## src/rtl/hier_dispatch_pkg.sv

```systemverilog
// Shared types and defaults for the hierarchical fan-out dispatcher.
package hier_dispatch_pkg;

    localparam int NUM_CHILDREN_DEF = 10;
    localparam int CREDITS_DEF      = 4;
    localparam int CREDIT_W         = 4;

    typedef logic [CREDIT_W-1:0] credit_t;

    typedef enum logic [1:0] {
        IDLE   = 2'd0,
        SELECT = 2'd1,
        SEND   = 2'd2
    } state_e;

endpackage

```

## src/rtl/rr_credit_arbiter.sv

```systemverilog
// Combinational round-robin search: first child after last_grant (wrapping) that holds credit.
module rr_credit_arbiter
    import hier_dispatch_pkg::*;
#(
    parameter int N = NUM_CHILDREN_DEF,
    localparam int IDX_W = $clog2(N)
) (
    input  logic [IDX_W-1:0] last_grant_i,
    input  logic [N-1:0]     nonzero_i,
    output logic [N-1:0]     grant_o,
    output logic             found_o
);

    logic [IDX_W:0]   shift;
    logic [2*N-1:0]   dbl_req;
    logic [2*N-1:0]   dbl_gnt;
    logic [N-1:0]     rot_req;
    logic [N-1:0]     first_oh;
    logic             hit;

    // Rotate so that bit 0 is the child right after last_grant, pick lowest, rotate back.
    assign shift   = {1'b0, last_grant_i} + (IDX_W+1)'(1);
    assign dbl_req = {nonzero_i, nonzero_i} >> shift;
    assign rot_req = dbl_req[N-1:0];

    always_comb begin
        first_oh = '0;
        hit      = 1'b0;
        for (int j = 0; j < N; j++) begin
            if (!hit && rot_req[j]) begin
                first_oh[j] = 1'b1;
                hit         = 1'b1;
            end
        end
    end

    assign dbl_gnt = {{N{1'b0}}, first_oh} << shift;
    assign grant_o = dbl_gnt[N-1:0] | dbl_gnt[2*N-1:N];
    assign found_o = |rot_req;

endmodule

```

## src/rtl/hier_fanout_dispatcher.sv

```systemverilog
// Accepts one word from the parent and hands it to one credit-holding child, round-robin.
//   state  | meaning
//   IDLE   | ready for a parent word, nothing held
//   SELECT | word held, searching for a child with credit
//   SEND   | out_valid raised on the chosen lane, waiting for its out_ready
module hier_fanout_dispatcher
    import hier_dispatch_pkg::*;
#(
    parameter int NUM_CHILDREN = NUM_CHILDREN_DEF,
    parameter int DATA_W       = 32,
    parameter int CREDITS      = CREDITS_DEF,
    parameter int CNT_W        = 16
) (
    input  logic                    clk_i,
    input  logic                    rst_i,
    input  logic                    in_valid_i,
    output logic                    in_ready_o,
    input  logic [DATA_W-1:0]       in_data_i,
    output logic [NUM_CHILDREN-1:0] out_valid_o,
    input  logic [NUM_CHILDREN-1:0] out_ready_i,
    output logic [DATA_W-1:0]       out_data_o,
    input  logic [NUM_CHILDREN-1:0] credit_return_i,
    output logic                    idle_o,
    output logic [CNT_W-1:0]        dispatch_cnt_o,
    output logic                    credit_err_o
);

    localparam int      IDX_W    = $clog2(NUM_CHILDREN);
    localparam credit_t CRED_MAX = credit_t'(CREDITS);

    state_e                  state_q;
    logic                    in_ready_q;
    logic                    idle_q;
    logic [NUM_CHILDREN-1:0] out_valid_q;
    logic [DATA_W-1:0]       hold_q;
    logic [IDX_W-1:0]        last_grant_q;
    logic [IDX_W-1:0]        sel_q;
    logic [CNT_W-1:0]        cnt_q;
    credit_t                 credit_q [NUM_CHILDREN];
    credit_t                 credit_d [NUM_CHILDREN];
    logic                    err_q;
    logic                    err_d;

    logic [NUM_CHILDREN-1:0] nonzero;
    logic [NUM_CHILDREN-1:0] grant;
    logic                    found;
    logic [IDX_W-1:0]        grant_idx;
    logic                    transfer;
    logic [NUM_CHILDREN-1:0] dispatch_vec;

    always_comb begin
        nonzero = '0;
        for (int i = 0; i < NUM_CHILDREN; i++) begin
            nonzero[i] = (credit_q[i] != '0);
        end
    end

    rr_credit_arbiter #(.N(NUM_CHILDREN)) u_arb (
        .last_grant_i (last_grant_q),
        .nonzero_i    (nonzero),
        .grant_o      (grant),
        .found_o      (found)
    );

    always_comb begin
        grant_idx = '0;
        for (int j = 0; j < NUM_CHILDREN; j++) begin
            if (grant[j]) grant_idx = IDX_W'(j);
        end
    end

    assign transfer     = (state_q == SEND) && |(out_valid_q & out_ready_i);
    assign dispatch_vec = transfer ? out_valid_q : '0;

    always_ff @(posedge clk_i) begin
        if (rst_i) begin
            state_q      <= IDLE;
            in_ready_q   <= 1'b0;
            idle_q       <= 1'b1;
            out_valid_q  <= '0;
            hold_q       <= '0;
            last_grant_q <= IDX_W'(NUM_CHILDREN - 1);
            sel_q        <= '0;
            cnt_q        <= '0;
        end else begin
            case (state_q)
                IDLE: begin
                    in_ready_q <= 1'b1;
                    if (in_valid_i && in_ready_q) begin
                        hold_q     <= in_data_i;
                        in_ready_q <= 1'b0;
                        idle_q     <= 1'b0;
                        state_q    <= SELECT;
                    end
                end
                SELECT: begin
                    if (found) begin
                        sel_q       <= grant_idx;
                        out_valid_q <= grant;
                        state_q     <= SEND;
                    end
                end
                SEND: begin
                    if (transfer) begin
                        last_grant_q <= sel_q;
                        cnt_q        <= cnt_q + CNT_W'(1);
                        out_valid_q  <= '0;
                        in_ready_q   <= 1'b1;
                        idle_q       <= 1'b1;
                        state_q      <= IDLE;
                    end
                end
                default: begin
                    out_valid_q <= '0;
                    in_ready_q  <= 1'b0;
                    idle_q      <= 1'b1;
                    state_q     <= IDLE;
                end
            endcase
        end
    end

    // Return and dispatch on the same lane cancel; a return into a full counter is an error.
    always_comb begin
        err_d = err_q;
        for (int i = 0; i < NUM_CHILDREN; i++) begin
            credit_d[i] = credit_q[i];
            if (credit_return_i[i] && !dispatch_vec[i]) begin
                if (credit_q[i] == CRED_MAX) err_d = 1'b1;
                else                         credit_d[i] = credit_q[i] + credit_t'(1);
            end else if (dispatch_vec[i] && !credit_return_i[i]) begin
                credit_d[i] = credit_q[i] - credit_t'(1);
            end
        end
    end

    always_ff @(posedge clk_i) begin
        if (rst_i) begin
            for (int i = 0; i < NUM_CHILDREN; i++) credit_q[i] <= CRED_MAX;
            err_q <= 1'b0;
        end else begin
            credit_q <= credit_d;
            err_q    <= err_d;
        end
    end

    assign in_ready_o     = in_ready_q;
    assign idle_o         = idle_q;
    assign out_valid_o    = out_valid_q;
    assign out_data_o     = hold_q;
    assign dispatch_cnt_o = cnt_q;
    assign credit_err_o   = err_q;

endmodule
```

## config.mk

```make
export PLATFORM = asap7
export DESIGN_NAME = hier_fanout_dispatcher
export DESIGN_NICKNAME = d
export VERILOG_FILES = /design/src/rtl/hier_dispatch_pkg.sv /design/src/rtl/rr_credit_arbiter.sv /design/src/rtl/hier_fanout_dispatcher.sv
export SDC_FILE = /design/constraint.sdc
export NUM_CORES = 1
export LEC_CHECK = 0
export BUFFER_PORTS_ARGS = -buffer_cell BUFx4_ASAP7_75t_R
export CORE_AREA = 1 1 15.1 15.3
export CORNER = BC
export CTS_BUF_LIST = BUFx8_ASAP7_75t_R
export DETAILED_ROUTE_END_ITERATION = 8
export DIE_AREA = 0 0 16.1 16.3
export PLACE_DENSITY = 0.82
export SLEW_MARGIN = 20
export SYNTH_ARGS = -nofsm -noshare
export SYNTH_HDL_FRONTEND = slang
export SYNTH_SLANG_ARGS = --single-unit
```

## constraint.sdc

```tcl
# times in ps, capacitances in fF
create_clock -name clk_i -period 1040 [get_ports clk_i]
set_input_delay 156 -clock clk_i [delete_from_list [all_inputs] [get_ports clk_i]]
set_output_delay 156 -clock clk_i [all_outputs]
set_load 2 [all_outputs]
```

## asap7_excerpts/config.mk

```make
# From asap7/config.mk (excerpt)
# The design's config.mk overrides what is set with ?=.
export DONT_USE_CELLS          = *x1p*_ASAP7* *xp*_ASAP7*
export DONT_USE_CELLS          += SDF* ICG*
export MIN_ROUTING_LAYER       ?= M2
export MIN_CLK_ROUTING_LAYER   ?= M4
export MAX_ROUTING_LAYER       ?= M7
```

## asap7_excerpts/tech.lef

```lef
# From asap7/lef/asap7_tech_1x_201209.lef (excerpt)
LAYER M2
  TYPE ROUTING ;
  DIRECTION HORIZONTAL ;
  WIDTH 0.018 ;
  PITCH 0.045 0.036 ;
END M2
LAYER M3
  TYPE ROUTING ;
  DIRECTION VERTICAL ;
  PITCH 0.036 ;
  WIDTH 0.018 ;
END M3
LAYER M4
  TYPE ROUTING ;
  DIRECTION HORIZONTAL ;
  PITCH 0.048 ;
  WIDTH 0.024 ;
END M4
LAYER M5
  TYPE ROUTING ;
  DIRECTION VERTICAL ;
  PITCH 0.048 ;
  WIDTH 0.024 ;
END M5
LAYER M6
  TYPE ROUTING ;
  DIRECTION HORIZONTAL ;
  PITCH 0.064 ;
  WIDTH 0.032 ;
END M6
LAYER M7
  TYPE ROUTING ;
  DIRECTION VERTICAL ;
  PITCH 0.064 ;
  WIDTH 0.032 ;
  TYPE ROUTING ;
  DIRECTION VERTICAL ;
END M7
# From asap7/lef/asap7sc7p5t_28_R_1x_220121a.lef (excerpt)
SITE asap7sc7p5t
  CLASS CORE ;
  SIZE 0.054 BY 0.270 ;
END asap7sc7p5t
```

## asap7_excerpts/setRC.tcl

```tcl
# From asap7/setRC.tcl (excerpt)
# Resistance in kohm and capacitance in fF, per um of wire. Final timing uses extracted values instead.
set_layer_rc -layer M2 -resistance 4.62311E-02 -capacitance 1.84542E-01
set_layer_rc -layer M3 -resistance 3.63251E-02 -capacitance 1.53955E-01
set_layer_rc -layer M4 -resistance 2.03083E-02 -capacitance 1.89434E-01
set_layer_rc -layer M5 -resistance 1.93005E-02 -capacitance 1.71593E-01
set_layer_rc -layer M6 -resistance 1.18619E-02 -capacitance 1.76146E-01
set_layer_rc -layer M7 -resistance 1.25311E-02 -capacitance 1.47030E-01
set_wire_rc -signal -resistance 3.23151E-02 -capacitance 1.73323E-01
set_wire_rc -clock -resistance 5.13971E-02 -capacitance 1.44549E-01
```

## asap7_excerpts/cells.lib

```liberty
/* An excerpt, not the whole library; the values are those that the flow read. It holds, for a
   selection of cell families, the type with the most total area after synthesis of the first run.
   Some cells of the worst setup path after layout of the first run are included. Some of that
   path's arcs have their delay table, with only the index points near the path's slews and loads.
   Of an arc's conditions, only those that set its delay on the path are kept. Units and nominal
   conditions, the same in each file, are given once. Other cells, attributes and tables are
   omitted. */
/* asap7/lib/NLDM/asap7sc7p5t_AO_RVT_FF_nldm_211120.lib.gz */
library (asap7sc7p5t_AO_RVT_FF_nldm_211120) {
  delay_model : table_lookup;
  capacitive_load_unit (1,ff);
  leakage_power_unit : "1pW";
  time_unit : "1ps";
  voltage_unit : "1V";
  input_threshold_pct_fall : 50;
  input_threshold_pct_rise : 50;
  nom_temperature : 0;
  nom_voltage : 0.77;
  output_threshold_pct_fall : 50;
  output_threshold_pct_rise : 50;
  slew_lower_threshold_pct_fall : 10;
  slew_lower_threshold_pct_rise : 10;
  slew_upper_threshold_pct_fall : 90;
  slew_upper_threshold_pct_rise : 90;
  operating_conditions (PVT_0P77V_0C) {
    process : 1;
    temperature : 0;
    voltage : 0.77;
  }
  lu_table_template (delay_template_7x7_x1) {
    variable_1 : input_net_transition;
    variable_2 : total_output_net_capacitance;
  }
  cell (AO21x1_ASAP7_75t_R) {
    area : 0.08748;
    leakage_power () {
      value : 82.0151;
    }
    pin (Y) {
      direction : output;
      function : "(A1 * A2) + (B)";
      timing () {
        related_pin : "A1";
        timing_sense : positive_unate;
        timing_type : combinational;
        cell_fall (delay_template_7x7_x1) {
          index_1 ("20, 40, 80");
          index_2 ("23.04, 46.08");
          values ( \
            "71.6158, 124.8", \
            "76.1285, 129.303", \
            "82.5066, 135.692" \
          );
        }
      }
    }
    pin (A1) {
      direction : input;
      capacitance : 0.620008;
      rise_capacitance : 0.620008;
      fall_capacitance : 0.611597;
    }
    pin (A2) {
      direction : input;
      capacitance : 0.634173;
      rise_capacitance : 0.634173;
      fall_capacitance : 0.634001;
    }
    pin (B) {
      direction : input;
      capacitance : 0.634463;
      rise_capacitance : 0.626818;
      fall_capacitance : 0.634463;
    }
  }
  cell (AO22x2_ASAP7_75t_R) {
    area : 0.1458;
    pin (Y) {
      direction : output;
      function : "(A1 * A2) + (B1 * B2)";
      timing () {
        related_pin : "A2";
        timing_sense : positive_unate;
        timing_type : combinational;
        when : "(A1 * !B1 * !B2)";
        cell_rise (delay_template_7x7_x1) {
          index_1 ("5, 10, 20");
          index_2 ("1.44, 2.88, 5.76");
          values ( \
            "16.8423, 19.4029, 23.7913", \
            "18.3002, 20.8601, 25.2504", \
            "21.1913, 23.7005, 28.0964" \
          );
        }
      }
    }
    pin (A1) {
      direction : input;
      capacitance : 0.572704;
      rise_capacitance : 0.572704;
      fall_capacitance : 0.572347;
    }
    pin (A2) {
      direction : input;
      capacitance : 0.622443;
      rise_capacitance : 0.615006;
      fall_capacitance : 0.622443;
    }
    pin (B1) {
      direction : input;
      capacitance : 0.609381;
      rise_capacitance : 0.609381;
      fall_capacitance : 0.601837;
    }
    pin (B2) {
      direction : input;
      capacitance : 0.648766;
      rise_capacitance : 0.648766;
      fall_capacitance : 0.64873;
    }
  }
}
/* asap7/lib/NLDM/asap7sc7p5t_INVBUF_RVT_FF_nldm_220122.lib.gz */
library (asap7sc7p5t_INVBUF_RVT_FF_nldm_211120) {
  lu_table_template (delay_template_7x7_x1) {
    variable_1 : input_net_transition;
    variable_2 : total_output_net_capacitance;
  }
  cell (BUFx4_ASAP7_75t_R) {
    area : 0.10206;
    pin (Y) {
      direction : output;
      function : "A";
      timing () {
        related_pin : "A";
        timing_sense : positive_unate;
        timing_type : combinational;
        cell_rise (delay_template_7x7_x1) {
          index_1 ("5, 10, 20");
          index_2 ("2.88, 5.76");
          values ( \
            "17.9418, 20.6091", \
            "19.4929, 22.2241", \
            "22.6094, 25.2545" \
          );
        }
      }
    }
    pin (A) {
      direction : input;
      capacitance : 0.581966;
      rise_capacitance : 0.581966;
      fall_capacitance : 0.581489;
    }
  }
  cell (INVx1_ASAP7_75t_R) {
    area : 0.04374;
    leakage_power () {
      value : 32.6162;
    }
    pin (Y) {
      direction : output;
      function : "!A";
    }
    pin (A) {
      direction : input;
      capacitance : 0.683716;
      rise_capacitance : 0.683678;
      fall_capacitance : 0.683716;
    }
  }
}
/* asap7/lib/NLDM/asap7sc7p5t_OA_RVT_FF_nldm_211120.lib.gz */
library (asap7sc7p5t_OA_RVT_FF_nldm_211120) {
  cell (OA211x2_ASAP7_75t_R) {
    area : 0.11664;
    leakage_power () {
      value : 109.87;
    }
    pin (Y) {
      direction : output;
      function : "(A1 * B * C) + (A2 * B * C)";
    }
    pin (A1) {
      direction : input;
      capacitance : 0.541166;
      rise_capacitance : 0.536639;
      fall_capacitance : 0.541166;
    }
    pin (A2) {
      direction : input;
      capacitance : 0.570419;
      rise_capacitance : 0.570067;
      fall_capacitance : 0.570419;
    }
    pin (B) {
      direction : input;
      capacitance : 0.437017;
      rise_capacitance : 0.437017;
      fall_capacitance : 0.430291;
    }
    pin (C) {
      direction : input;
      capacitance : 0.447261;
      rise_capacitance : 0.447261;
      fall_capacitance : 0.439142;
    }
  }
}
/* asap7/lib/NLDM/asap7sc7p5t_SIMPLE_RVT_FF_nldm_211120.lib.gz */
library (asap7sc7p5t_SIMPLE_RVT_FF_nldm_250407) {
  lu_table_template (delay_template_7x7) {
    variable_1 : input_net_transition;
    variable_2 : total_output_net_capacitance;
  }
  cell (AND2x2_ASAP7_75t_R) {
    area : 0.08748;
    cell_leakage_power : 91.3895;
    leakage_power () {
      value : 91.3895;
    }
    pin (Y) {
      direction : output;
      function : "(A * B)";
    }
    pin (A) {
      direction : input;
      capacitance : 0.565527;
      rise_capacitance : 0.565527;
      fall_capacitance : 0.554236;
    }
    pin (B) {
      direction : input;
      capacitance : 0.577011;
      rise_capacitance : 0.576139;
      fall_capacitance : 0.577011;
    }
  }
  cell (AND2x4_ASAP7_75t_R) {
    area : 0.1458;
    pin (Y) {
      direction : output;
      function : "(A * B)";
      timing () {
        related_pin : "B";
        timing_sense : positive_unate;
        timing_type : combinational;
        cell_rise (delay_template_7x7) {
          index_1 ("10, 20, 40");
          index_2 ("2.88, 5.76");
          values ( \
            "15.5063, 17.9984", \
            "18.0845, 20.5913", \
            "21.4356, 23.9774" \
          );
        }
      }
    }
    pin (A) {
      direction : input;
      capacitance : 1.12829;
      rise_capacitance : 1.12829;
      fall_capacitance : 1.10568;
    }
    pin (B) {
      direction : input;
      capacitance : 1.0873;
      rise_capacitance : 1.08537;
      fall_capacitance : 1.0873;
    }
  }
  cell (OR4x1_ASAP7_75t_R) {
    area : 0.10206;
    pin (Y) {
      direction : output;
      function : "(A) + (B) + (C) + (D)";
      timing () {
        related_pin : "D";
        timing_sense : positive_unate;
        timing_type : combinational;
        cell_fall (delay_template_7x7) {
          index_1 ("10, 20, 40");
          index_2 ("2.88, 5.76");
          values ( \
            "33.85, 41.7729", \
            "35.3639, 43.2724", \
            "37.8695, 45.8455" \
          );
        }
      }
    }
    pin (A) {
      direction : input;
      capacitance : 0.65693;
      rise_capacitance : 0.65693;
      fall_capacitance : 0.65538;
    }
    pin (B) {
      direction : input;
      capacitance : 0.613645;
      rise_capacitance : 0.602144;
      fall_capacitance : 0.613645;
    }
    pin (C) {
      direction : input;
      capacitance : 0.612334;
      rise_capacitance : 0.599666;
      fall_capacitance : 0.612334;
    }
    pin (D) {
      direction : input;
      capacitance : 0.630443;
      rise_capacitance : 0.61667;
      fall_capacitance : 0.630443;
    }
  }
  cell (OR5x1_ASAP7_75t_R) {
    area : 0.11664;
    pin (Y) {
      direction : output;
      function : "(A) + (B) + (C) + (D) + (E)";
      timing () {
        related_pin : "D";
        timing_sense : positive_unate;
        timing_type : combinational;
        cell_fall (delay_template_7x7) {
          index_1 ("80, 160, 320");
          index_2 ("2.88, 5.76");
          values ( \
            "48.8743, 57.6098", \
            "55.3851, 64.3203", \
            "67.1435, 76.5934" \
          );
        }
      }
    }
    pin (A) {
      direction : input;
      capacitance : 0.56734;
      rise_capacitance : 0.56734;
      fall_capacitance : 0.565436;
    }
    pin (B) {
      direction : input;
      capacitance : 0.522478;
      rise_capacitance : 0.511084;
      fall_capacitance : 0.522478;
    }
    pin (C) {
      direction : input;
      capacitance : 0.520474;
      rise_capacitance : 0.508527;
      fall_capacitance : 0.520474;
    }
    pin (D) {
      direction : input;
      capacitance : 0.52088;
      rise_capacitance : 0.508005;
      fall_capacitance : 0.52088;
    }
    pin (E) {
      direction : input;
      capacitance : 0.561649;
      rise_capacitance : 0.547954;
      fall_capacitance : 0.561649;
    }
  }
  cell (XNOR2x1_ASAP7_75t_R) {
    area : 0.17496;
    pin (Y) {
      direction : output;
      function : "(A * B) + (!A * !B)";
      timing () {
        related_pin : "B";
        timing_sense : non_unate;
        timing_type : combinational;
        cell_rise (delay_template_7x7) {
          index_1 ("5, 10, 20");
          index_2 ("0.72, 1.44");
          values ( \
            "7.48955, 9.42992", \
            "8.69749, 10.626", \
            "10.4827, 12.7339" \
          );
        }
      }
    }
    pin (A) {
      direction : input;
      capacitance : 1.68122;
      rise_capacitance : 1.63658;
      fall_capacitance : 1.68122;
    }
    pin (B) {
      direction : input;
      capacitance : 1.69924;
      rise_capacitance : 1.68495;
      fall_capacitance : 1.69924;
    }
  }
}
/* asap7/lib/NLDM/asap7sc7p5t_SEQ_RVT_FF_nldm_220123.lib */
library (asap7sc7p5t_SEQ_RVT_FF_nldm_220123) {
  cell (DFFHQNx1_ASAP7_75t_R) {
    area : 0.2916;
    leakage_power () {
      value : 150.698;
    }
    pin (QN) {
      direction : output;
      function : "IQN";
    }
    pin (CLK) {
      direction : input;
      capacitance : 0.52201;
      rise_capacitance : 0.517449;
      fall_capacitance : 0.52201;
    }
    pin (D) {
      direction : input;
      capacitance : 0.62135;
      rise_capacitance : 0.62135;
      fall_capacitance : 0.619256;
    }
    ff (IQN,IQNN) {
      clocked_on : "CLK";
      next_state : "!D";
    }
  }
}
```

Cells and area after synthesis of the first run, for the excerpt's cell types
- cells by type (cell type ; number ; area of all instances (µm²)):
    DFFHQNx1 ; 111 ; 32.368
    OA211x2 ; 60 ; 6.998
    AO21x1 ; 72 ; 6.299
    INVx1 ; 126 ; 5.511
    AND2x2 ; 59 ; 5.161
    OR4x1 ; 11 ; 1.123
    OR5x1 ; 6 ; 0.700
    AND2x4 ; 3 ; 0.437
    XNOR2x1 ; 1 ; 0.175
    AO22x2 ; 1 ; 0.146
    other types (40) ; 514 ; 57.883
    total ; 964 ; 116.800

Worst setup path after layout of the first run, arc by arc
With extracted wires. A load is pins plus wire; the timer also models wire resistance, so a delay can differ from the table's value at that load.
- path type: input to register
- input arrival: 156.0 ps
- arc by arc (cell type ; arc ; transitions ; wire delay to the input (ps) ; slew at the input (ps) ; load capacitance (fF) ; arc delay (ps)):
    BUFx4 ; A to Y ; rise to rise ; 0.0 ; 0.1 ; 0.65 ; 14.4
    AO22x2 ; A2 to Y ; rise to rise ; 0.0 ; 6.6 ; 1.04 ; 16.6
    AOI221x1 ; C to Y ; rise to fall ; 0.1 ; 7.8 ; 2.87 ; 16.4
    AO21x1 ; A1 to Y ; fall to fall ; 0.5 ; 37.3 ; 32.51 ; 89.5
    OR5x1 ; D to Y ; fall to fall ; 7.0 ; 180.9 ; 4.35 ; 61.3
    OR4x1 ; D to Y ; fall to fall ; 0.4 ; 33.6 ; 3.61 ; 39.0
    OR3x1 ; C to Y ; fall to fall ; 0.2 ; 25.4 ; 4.11 ; 32.8
    OR4x1 ; D to Y ; fall to fall ; 0.5 ; 26.3 ; 3.79 ; 38.4
    OR3x1 ; C to Y ; fall to fall ; 0.5 ; 26.5 ; 2.57 ; 29.0
    XNOR2x1 ; B to Y ; fall to rise ; 0.2 ; 18.3 ; 1.17 ; 11.5
    AND2x4 ; B to Y ; rise to rise ; 0.1 ; 15.4 ; 0.81 ; 15.1
- arrival: 529.7 ps
- required time: 1075.5 ps
- setup slack: 545.8 ps

==> flow_summary.ini, run 1 <==
[run_status]
status = finished clean

[final_layout]
fin_cells = 1146
finish.utilization = 0.6572
mostFrequentLayoutCell = INVx1
layout_common_cells = INVx1 (125), BUFx4 (115), DFFHQNx1 (111)
layout-drive-gt1-share = 0.3820
diodes = 0
stdcell_area_um2 = 129.5
fillers = 1062
fin_nets = 1107
syn_to_final_growth_pct = 10.91

[clocking]
cts_setup_buffers = 0
htree_num_levels = 3
clock_latency_ps = 44
cts_buffers = 9
path_clk_slew_ps = 17
cts_resized = 0
cts_tree = built
clk_path_buf_depth = 2
cts_hold_buf = 0
cts-root-buf = BUFx8
cts.sinks = 111

[die]
die_h_um = 16.30
die-width_um = 16.10
die_area_um2 = 262.4
ios = 116
rows = 52
start_util = 0.5925
coreArea_um2 = 197.1

[synth]
synthCells = 964
synth_top_area_share = 0.2771
ys_ff_latch = 111
synth_area_um2 = 116.8
synth-seq-area-share = 0.2771
synth_area_leaders = DFFHQNx1 (28%), OA211x2 (6.0%), AO21x1 (5.4%)
synth.distinct_cells = 50
yosys_warnings = 1
syn_area_per_cell_um2 = 0.1212
synth_nets = 1033
synth_top_cell_by_area = DFFHQNx1
synthFlopType = DFFHQNx1
async_flop_share = 0

[sta]
tightest_slew_ps = 215.1
setup_tns_ps = 0
max_freq_mhz = 2023
setup_viol = 0
slew_violations = 0
fin_worst_skew_ps = 4.684
rsz0062_at_grt = no
slew_headroom = 0.3279
fin_crit_ps = 494.2
hold_viol = 0
fin_crit_sh = 0.4752

[setup_path]
r2r_end = dispatch_cnt_o[15]$_SDFFE_PP0P_
required_ps = 1075
crit_family = simple AND/OR/NAND/NOR gates
critical-path-slowest-cell = AO21x1
criticalPathCategory = input port to flop
path_buf_inv = 1
ff2ff_path_depth = 10
crit_fanout = 35
reg2reg_from = state_q[1]$_SDFFE_PP0P_
crit_chain = BUFx4 > AO22x2 > AOI221x1 > AO21x1 > OR5x1 > OR4x1 > OR3x1 > OR4x1 > OR3x1 > XNOR2x1 > AND2x4
cp-end-kind = flop
crit_path_start_kind = input port
slowest_delay_ps = 90
arrival_ps = 530
r2r_setup_slack_ps = 554

[global_routing]
grt.overflow.total = 0
grt_pass1_vias = 7953
grt_max_degree = 56
grt_pass1_wl_mm = 3.923
grt_usage = 0.1126

[hold_path]
holdPathEnd = last_grant_q[3]$_SDFFE_PP1P_
hold_path.class = flop to flop
hold_depth = 2
min_from = sel_q[3]$_SDFFE_PP0P_

[placement]
place_hpwl_mm = 1.886
port_buffers = 115
dpl_cell_area_um2 = 127.4
place_inst = 1131
gp_congestion = 0.6025

[flow_run]
cap_violations = 0

[drt]
routed_wl_mm = 2.492
vias = 9037
antenna_left = 0
drc_errors = 0
routed_via_density = 7.886
wl_per_cell_um = 2.175
drt_pre_antenna_iters = 4
drt_iter0_markers = 217

[power_and_ir_drop]
leakage_nw = 89.64
ir_drop_mv = 1.618
total_power_mw = 0.6176
p_per_area_nw_per_um2 = 4768
sequential cells by signal, indices dropped and copies added, names as in the netlist:
signal          count
credit_q           40
out_data_o         32
dispatch_cnt_o     16
out_valid_o        10
last_grant_q        4
sel_q               4
state_q             2
credit_err_o        1
idle_o              1
in_ready_o          1
cell families after synthesis:
group	after synthesis	synth area share
XOR/XNOR	30	0.04132
adder cells (fa/ha/maj)	14	0.02447
AO/OA/AOI/OAI	273	0.2845
flip-flops	111	0.2771
AND/OR/NAND/NOR	343	0.2811
buffers and inverters	193	0.09150
worst min-delay path, stage by stage (launching register included):
cell	delay, ps
DFFHQNx1	40
AO21x1	14
NAND2x1	5
power breakdown:
group          total (mW)  switching [mW]  internal, mW
sequential          0.232          0.0288         0.203
combinational       0.284           0.140         0.144
clock               0.102          0.0586        0.0433
total               0.618           0.227         0.390
per-layer routing:
layer	GRT usage	wire [um]	vias up
M1	-	-	3538
M6	0	0	0
M4	0.02564	260	63
M3	0.2288	1217	570
M5	0.01940	47	0
M2	0.2712	966	4866
M7	0	0	-
worst max-delay path by stage:
stage	from	endpoint	depth (start not counted)
final	out_ready_i[6]	dispatch_cnt_o[15]$_SDFFE_PP0P_	11
after global routing	state_q[1]$_SDFFE_PP0P_	dispatch_cnt_o[15]$_SDFFE_PP0P_	10
after CTS	out_ready_i[6]	dispatch_cnt_o[15]$_SDFFE_PP0P_	11
after detailed placement	out_ready_i[6]	dispatch_cnt_o[15]$_SDFFE_PP0P_	11
after global placement	out_ready_i[6]	dispatch_cnt_o[15]$_SDFFE_PP0P_	11
after floorplan	out_ready_i[6]	dispatch_cnt_o[15]$_SDFFE_PP0P_	11
Yosys cell counts (all sizes together) (8+ instances only):
cell type  count
XOR2          11
AO32           8
OA31          10
INV          138
AO221          9
AND5          18
OA21          36
AO22           8
XNOR2         19
DFFHQN       111
AOI21         10
NAND2         51
AO211          9
BUF           55
OR4           11
NOR3          10
AND3          51
OR2           24
FA            14
OA211         60
AND2          62
AO21          73
NOR2          24
AND4          33
OR3           49
AOI211        12
OAI21         20
area by class of cell:
| class | count | area [um2] | share of cell area |
|---|---|---|---|
| Sequential cell | 111 | 32.37 | 0.2499 |
| Timing Repair Buffer | 118 | 12.00 | 0.09263 |
| Clock inverter | 6 | 0.5540 | 0.004277 |
| Tap cell | 104 | 3.033 | 0.02341 |
| Inverter | 138 | 6.269 | 0.04840 |
| Clock buffer | 9 | 1.575 | 0.01216 |
| Multi-Input combinational cell | 660 | 73.75 | 0.5693 |
stage by stage:
step	hold slack, ps	worst slack (ps)
2_1_floorplan	44.76	602.3
3_3_place_gp	45.84	503.4
3_5_place_dp	46.08	499.3
4_1_cts	46.73	549.7
5_1_grt	48.54	535.2
6_report	45.97	545.8
Power figures use the tool's default switching activity.
==> inputs of run 2 (changes only) <==
clock period = 500 ps   (was 1040 ps; I/O delays follow)
==> flow_summary.ini, run 2 (same netlist as run 1, synthesis figures left out) <==
[drt]
vias = 9154
drt_pre_antenna_iters = 4
drt_iter0_markers = 288
drc_errors = 0
routed_wl_mm = 2.581
routed_via_density = 7.932
wl_per_cell_um = 2.237
antenna_left = 0

[clocking]
cts_resized = 0
clk_path_buf_depth = 2
cts_hold_buf = 0
cts-root-buf = BUFx8
htree_num_levels = 3
clock_latency_ps = 44
cts_buffers = 9
cts.sinks = 111
path_clk_slew_ps = 17
cts_setup_buffers = 0
cts_tree = built

[power_and_ir_drop]
p_per_area_nw_per_um2 = 9908
ir_drop_mv = 3.758
leakage_nw = 90.52

[global_routing]
grt_pass1_wl_mm = 4.064
grt_max_degree = 63
grt.overflow.total = 0
grt_pass1_vias = 8153
grt_usage = 0.1176

[setup_path]
arrival_ps = 433
required_ps = 536
criticalPathCategory = flop to flop
crit_path_start_kind = flop
cp-end-kind = flop
crit_fanout = 33

[final_layout]
regMostFlops = credit_q
largest_reg_flops = 40
fin_nets = 1114
diodes = 0
layout_common_cells = INVx1 (126), BUFx4 (115), DFFHQNx1 (111)
syn_to_final_growth_pct = 11.91
mostFrequentLayoutCell = INVx1
fillers = 1040
layout-drive-gt1-share = 0.3857
stdcell_area_um2 = 130.7

[sta]
rsz0062_at_grt = no
fin_crit_sh = 0.7941
fin_worst_skew_ps = 3.680
tightest_slew_ps = 126.6
slew_violations = 0
setup_viol = 0
max_freq_mhz = 2519
fin_crit_ps = 397.1
hold_viol = 0
setup_tns_ps = 0
slew_headroom = 0.6045

[placement]
place_hpwl_mm = 1.966
port_buffers = 115
gp_congestion = 0.6076
dpl_cell_area_um2 = 128.0

[hold_path]
hold_path.class = flop to flop

[die]
die-width_um = 16.10
die_area_um2 = 262.4
ios = 116
coreArea_um2 = 197.1
die_h_um = 16.30
rows = 52
start_util = 0.5925

[run_status]
status = finished clean

[flow_run]
cap_violations = 0
## run 2: worst paths after layout
kind | cells after the start | endpoint | slack [ps] | start
max reg2reg | 12 | sel_q[2]$_SDFFE_PP0P_ | 103 | last_grant_q[1]$_SDFFE_PP0P_
min | 2 | last_grant_q[3]$_SDFFE_PP1P_ | 47 | sel_q[3]$_SDFFE_PP0P_
min reg2reg | 2 | last_grant_q[3]$_SDFFE_PP1P_ | 47 | sel_q[3]$_SDFFE_PP0P_
max | 12 | sel_q[2]$_SDFFE_PP0P_ | 103 | last_grant_q[1]$_SDFFE_PP0P_
## run 2: metrics by stage
| stage | hold slack, ps | std cells | worst slack [ps] | total power [mW] | util |
|---|---|---|---|---|---|
| 4_1_cts | 46.61 | 1154 | 110.3 | 1.294 | 0.6631 |
| 5_1_grt | 49.18 | 1154 | 96.41 | 1.331 | 0.6631 |
| 6_report | 46.63 | 1154 | 102.9 | 1.295 | 0.6631 |
| 2_1_floorplan | 44.76 | 964 | 143.3 | 1.008 | - |
| 3_5_place_dp | 46.43 | 1138 | 105.0 | 1.081 | 0.6495 |
| 3_3_place_gp | 46.60 | 1138 | 106.4 | 1.076 | 0.6495 |
## run 2: area by class of cell
cell class,count,area (um2),share of cell area
clock inverters,7,1.108,0.008477
clock buffers,9,1.575,0.01205
inverters,138,6.269,0.04796
well taps,104,3.033,0.02320
flip-flops and latches,111,32.37,0.2476
multi-input cells,660,73.75,0.5642
repair buffers,125,12.61,0.09649
## run 2: layer usage
layer / global-route usage / routed length, um / vias up
M2: 0.2725 / 943 / 4868
M3: 0.2421 / 1274 / 656
M6: 0 / 0 / 0
M7: 0 / 0 / -
M1: - / - / 3553
M5: 0.02456 / 63 / 0
M4: 0.03068 / 300 / 77
## run 2: critical path, stage by stage, from the launching register on
cell and delay [ps]:
DFFHQNx1 44, BUFx3 40, AND5x1 39, AOI211x1 20
NOR2x1 19, AO221x1 52, AND4x2 44, OA211x2 26
AND2x2 18, OR2x2 15, OA211x2 20, OA21x2 20
OA31x2 22
## run 2: report_power, final
part	internal (mW)	switching, mW
clock	0.0923	0.130
combinational	0.300	0.291
sequential	0.422	0.0601
==> inputs of run 3 (changes only) <==
CORE_AREA = 1 1 15.7 15.9   (was 1 1 15.1 15.3)
DIE_AREA = 0 0 16.7 16.9   (was 0 0 16.1 16.3)
PLACE_DENSITY = 0.79   (was 0.82)
clock period = 340 ps   (was 500 ps; I/O delays follow)
==> flow_summary.ini, run 3 (same netlist as run 1, synthesis figures left out) <==
[drt]
drc_errors = 0
vias = 9634
drt_pre_antenna_iters = 4
drt_iter0_markers = 169
dr_wl_m3_mm = 1.391
route.m4.wl_um = 276
antenna_left = 0
routed_wl_mm = 2.722
routed_via_density = 7.562
wl_per_cell_um = 2.137
wl_m2_um = 999

[clocking]
clk_path_buf_depth = 2
cts_buffers = 9
path_clk_slew_ps = 18
cts_tree = built
clock_latency_ps = 46
cts-root-buf = BUFx8
htree_num_levels = 3
cts.sinks = 111

[final_layout]
fin_nets = 1230
layout_common_cells = INVx1 (125), BUFx4 (115), BUFx3 (114)
stdcell_area_um2 = 143.5
syn_to_final_growth_pct = 22.89
largest_reg_flops = 40
layout-drive-gt1-share = 0.4597
mostFrequentLayoutCell = INVx1
diodes = 0
finish.utilization = 0.6727
regMostFlops = credit_q

[sta]
fin_crit_ps = 345.7
hold_viol = 0
fin_ws_ps = -5.658
tightest_slew_ps = 151.7
fin_crit_sh = 1.017
slew_violations = 0
whs_ps = 30.29
rsz0062_at_grt = yes
max_freq_mhz = 2893
setup_tns_ps = -20.30
setup_viol = 6
slew_headroom = 0.5258
fin_worst_skew_ps = 4.496

[placement]
place_hpwl_mm = 2.094
port_buffers = 115
gp_congestion = 0.6022
dpl_cell_area_um2 = 137.9

[setup_path]
criticalPathCategory = flop to flop
critical-path-slowest-cell = DFFHQNx2
crit_path_start_kind = flop
crit_chain = BUFx3 > AND5x2 > BUFx3 > AOI211x1 > OAI21x1 > AND4x2 > AND4x2 > OA211x2 > AND2x4 > OA31x2 > AO21x1 > OA21x2 > OA31x2
arrival_ps = 382
required_ps = 376
cp-end-kind = flop
crit_family = compound AO/OA/AOI/OAI gates
slowest_delay_ps = 54
path_buf_inv = 2
crit_fanout = 7

[die]
rows = 54
die_h_um = 16.90
coreArea_um2 = 213.4
start_util = 0.5474
die-width_um = 16.70
die_area_um2 = 282.2
ios = 116

[power_and_ir_drop]
p_int_mw = 1.310
switching_share = 0.3664
power_frac_seq = 0.331
p_per_area_nw_per_um2 = 14410
total_power_mw = 2.068
pwr-share-comb = 0.501
p_sw_mw = 0.7579
ir_drop_mv = 5.689
power.share.clock = 0.168
leakage_nw = 107.3

[global_routing]
grt.overflow.total = 0
grt_usage = 0.1152
grt_pass1_wl_mm = 4.276
grt_pass1_vias = 8629
grt_max_degree = 98

[flow_run]
cap_violations = 0

[run_status]
violations = setup timing
status = complete, but fails checks

[hold_path]
hold_path.class = input port to flop
==> run 3: cell types whose count changed in the layout (fill, tap and decap cells not counted), sizes merged <==
cell,before,now
AND3,51,52
BUF,134,249
CKINVDC,2,3
INV,143,142
==> run 3: final cells by class <==
| cell class | instances | area, um2 |
|---|---|---|
| clock buffers | 9 | 1.575 |
| fillers | 1075 | 69.82 |
| well taps | 108 | 3.149 |
| clock inverters | 7 | 1.487 |
| multi-input cells | 661 | 75.36 |
| repair buffers | 240 | 23.31 |
| flip-flops and latches | 111 | 32.38 |
| inverters | 138 | 6.269 |
==> run 3: power by group through the flow <==
| stage | clock, mW | combinational, mW | sequential, mW |
|---|---|---|---|
| floorplan | 0 | 0.776 | 0.708 |
| global placement | 0 | 0.996 | 0.695 |
| detailed placement | 0 | 1.01 | 0.695 |
| CTS | 0.350 | 1.03 | 0.683 |
| global route | 0.361 | 1.08 | 0.688 |
| finish | 0.347 | 1.04 | 0.684 |
==> run 3: per-layer routing <==
| layer | share of wire | vias up | track usage |
|---|---|---|---|
| M1 | - | 3786 | - |
| M2 | 0.37 | 5184 | 0.2629 |
| M3 | 0.51 | 599 | 0.2450 |
| M4 | 0.10 | 65 | 0.02718 |
| M5 | 0.020 | 0 | 0.02068 |
| M6 | 0 | 0 | 0 |
| M7 | 0 | - | 0 |
==> run 3: worst paths after layout <==
kind,startpoint,endpoint,slack [ps],cells after the start
max reg2reg,last_grant_q[1]$_SDFFE_PP0P_,sel_q[2]$_SDFFE_PP0P_,-6,13
min,in_data_i[23],out_data_o[23]$_SDFFE_PP0P_,30,2
min reg2reg,idle_o$_SDFFE_PP1P_,idle_o$_SDFFE_PP1P_,48,2
max,last_grant_q[1]$_SDFFE_PP0P_,sel_q[2]$_SDFFE_PP0P_,-6,13
==> run 3: repair_timing <==
item	4_1_cts	5_1_grt
endpoints found under the setup margin	14	14
resized for setup	15	5
gates cloned	1	0
pin swaps	35	36
hold buffers	0	0
setup buffers	8	1
==> run 3: worst reg2reg max path, stage delays in order, from the launching register on <==
cell      delay [ps]
DFFHQNx2          54
BUFx3             19
AND5x2            24
BUFx3             15
AOI211x1          14
OAI21x1           18
AND4x2            34
AND4x2            37
OA211x2           28
AND2x4            17
OA31x2            19
AO21x1            16
OA21x2            22
OA31x2            21
==> run 3: through the flow <==
step,setup slack (ps),std cells
floorplan,0.03125,964
global placement,-9.865,1248
detailed placement,-14.11,1248
CTS,-2.937,1273
global route,-9.938,1274
finish,-5.658,1274
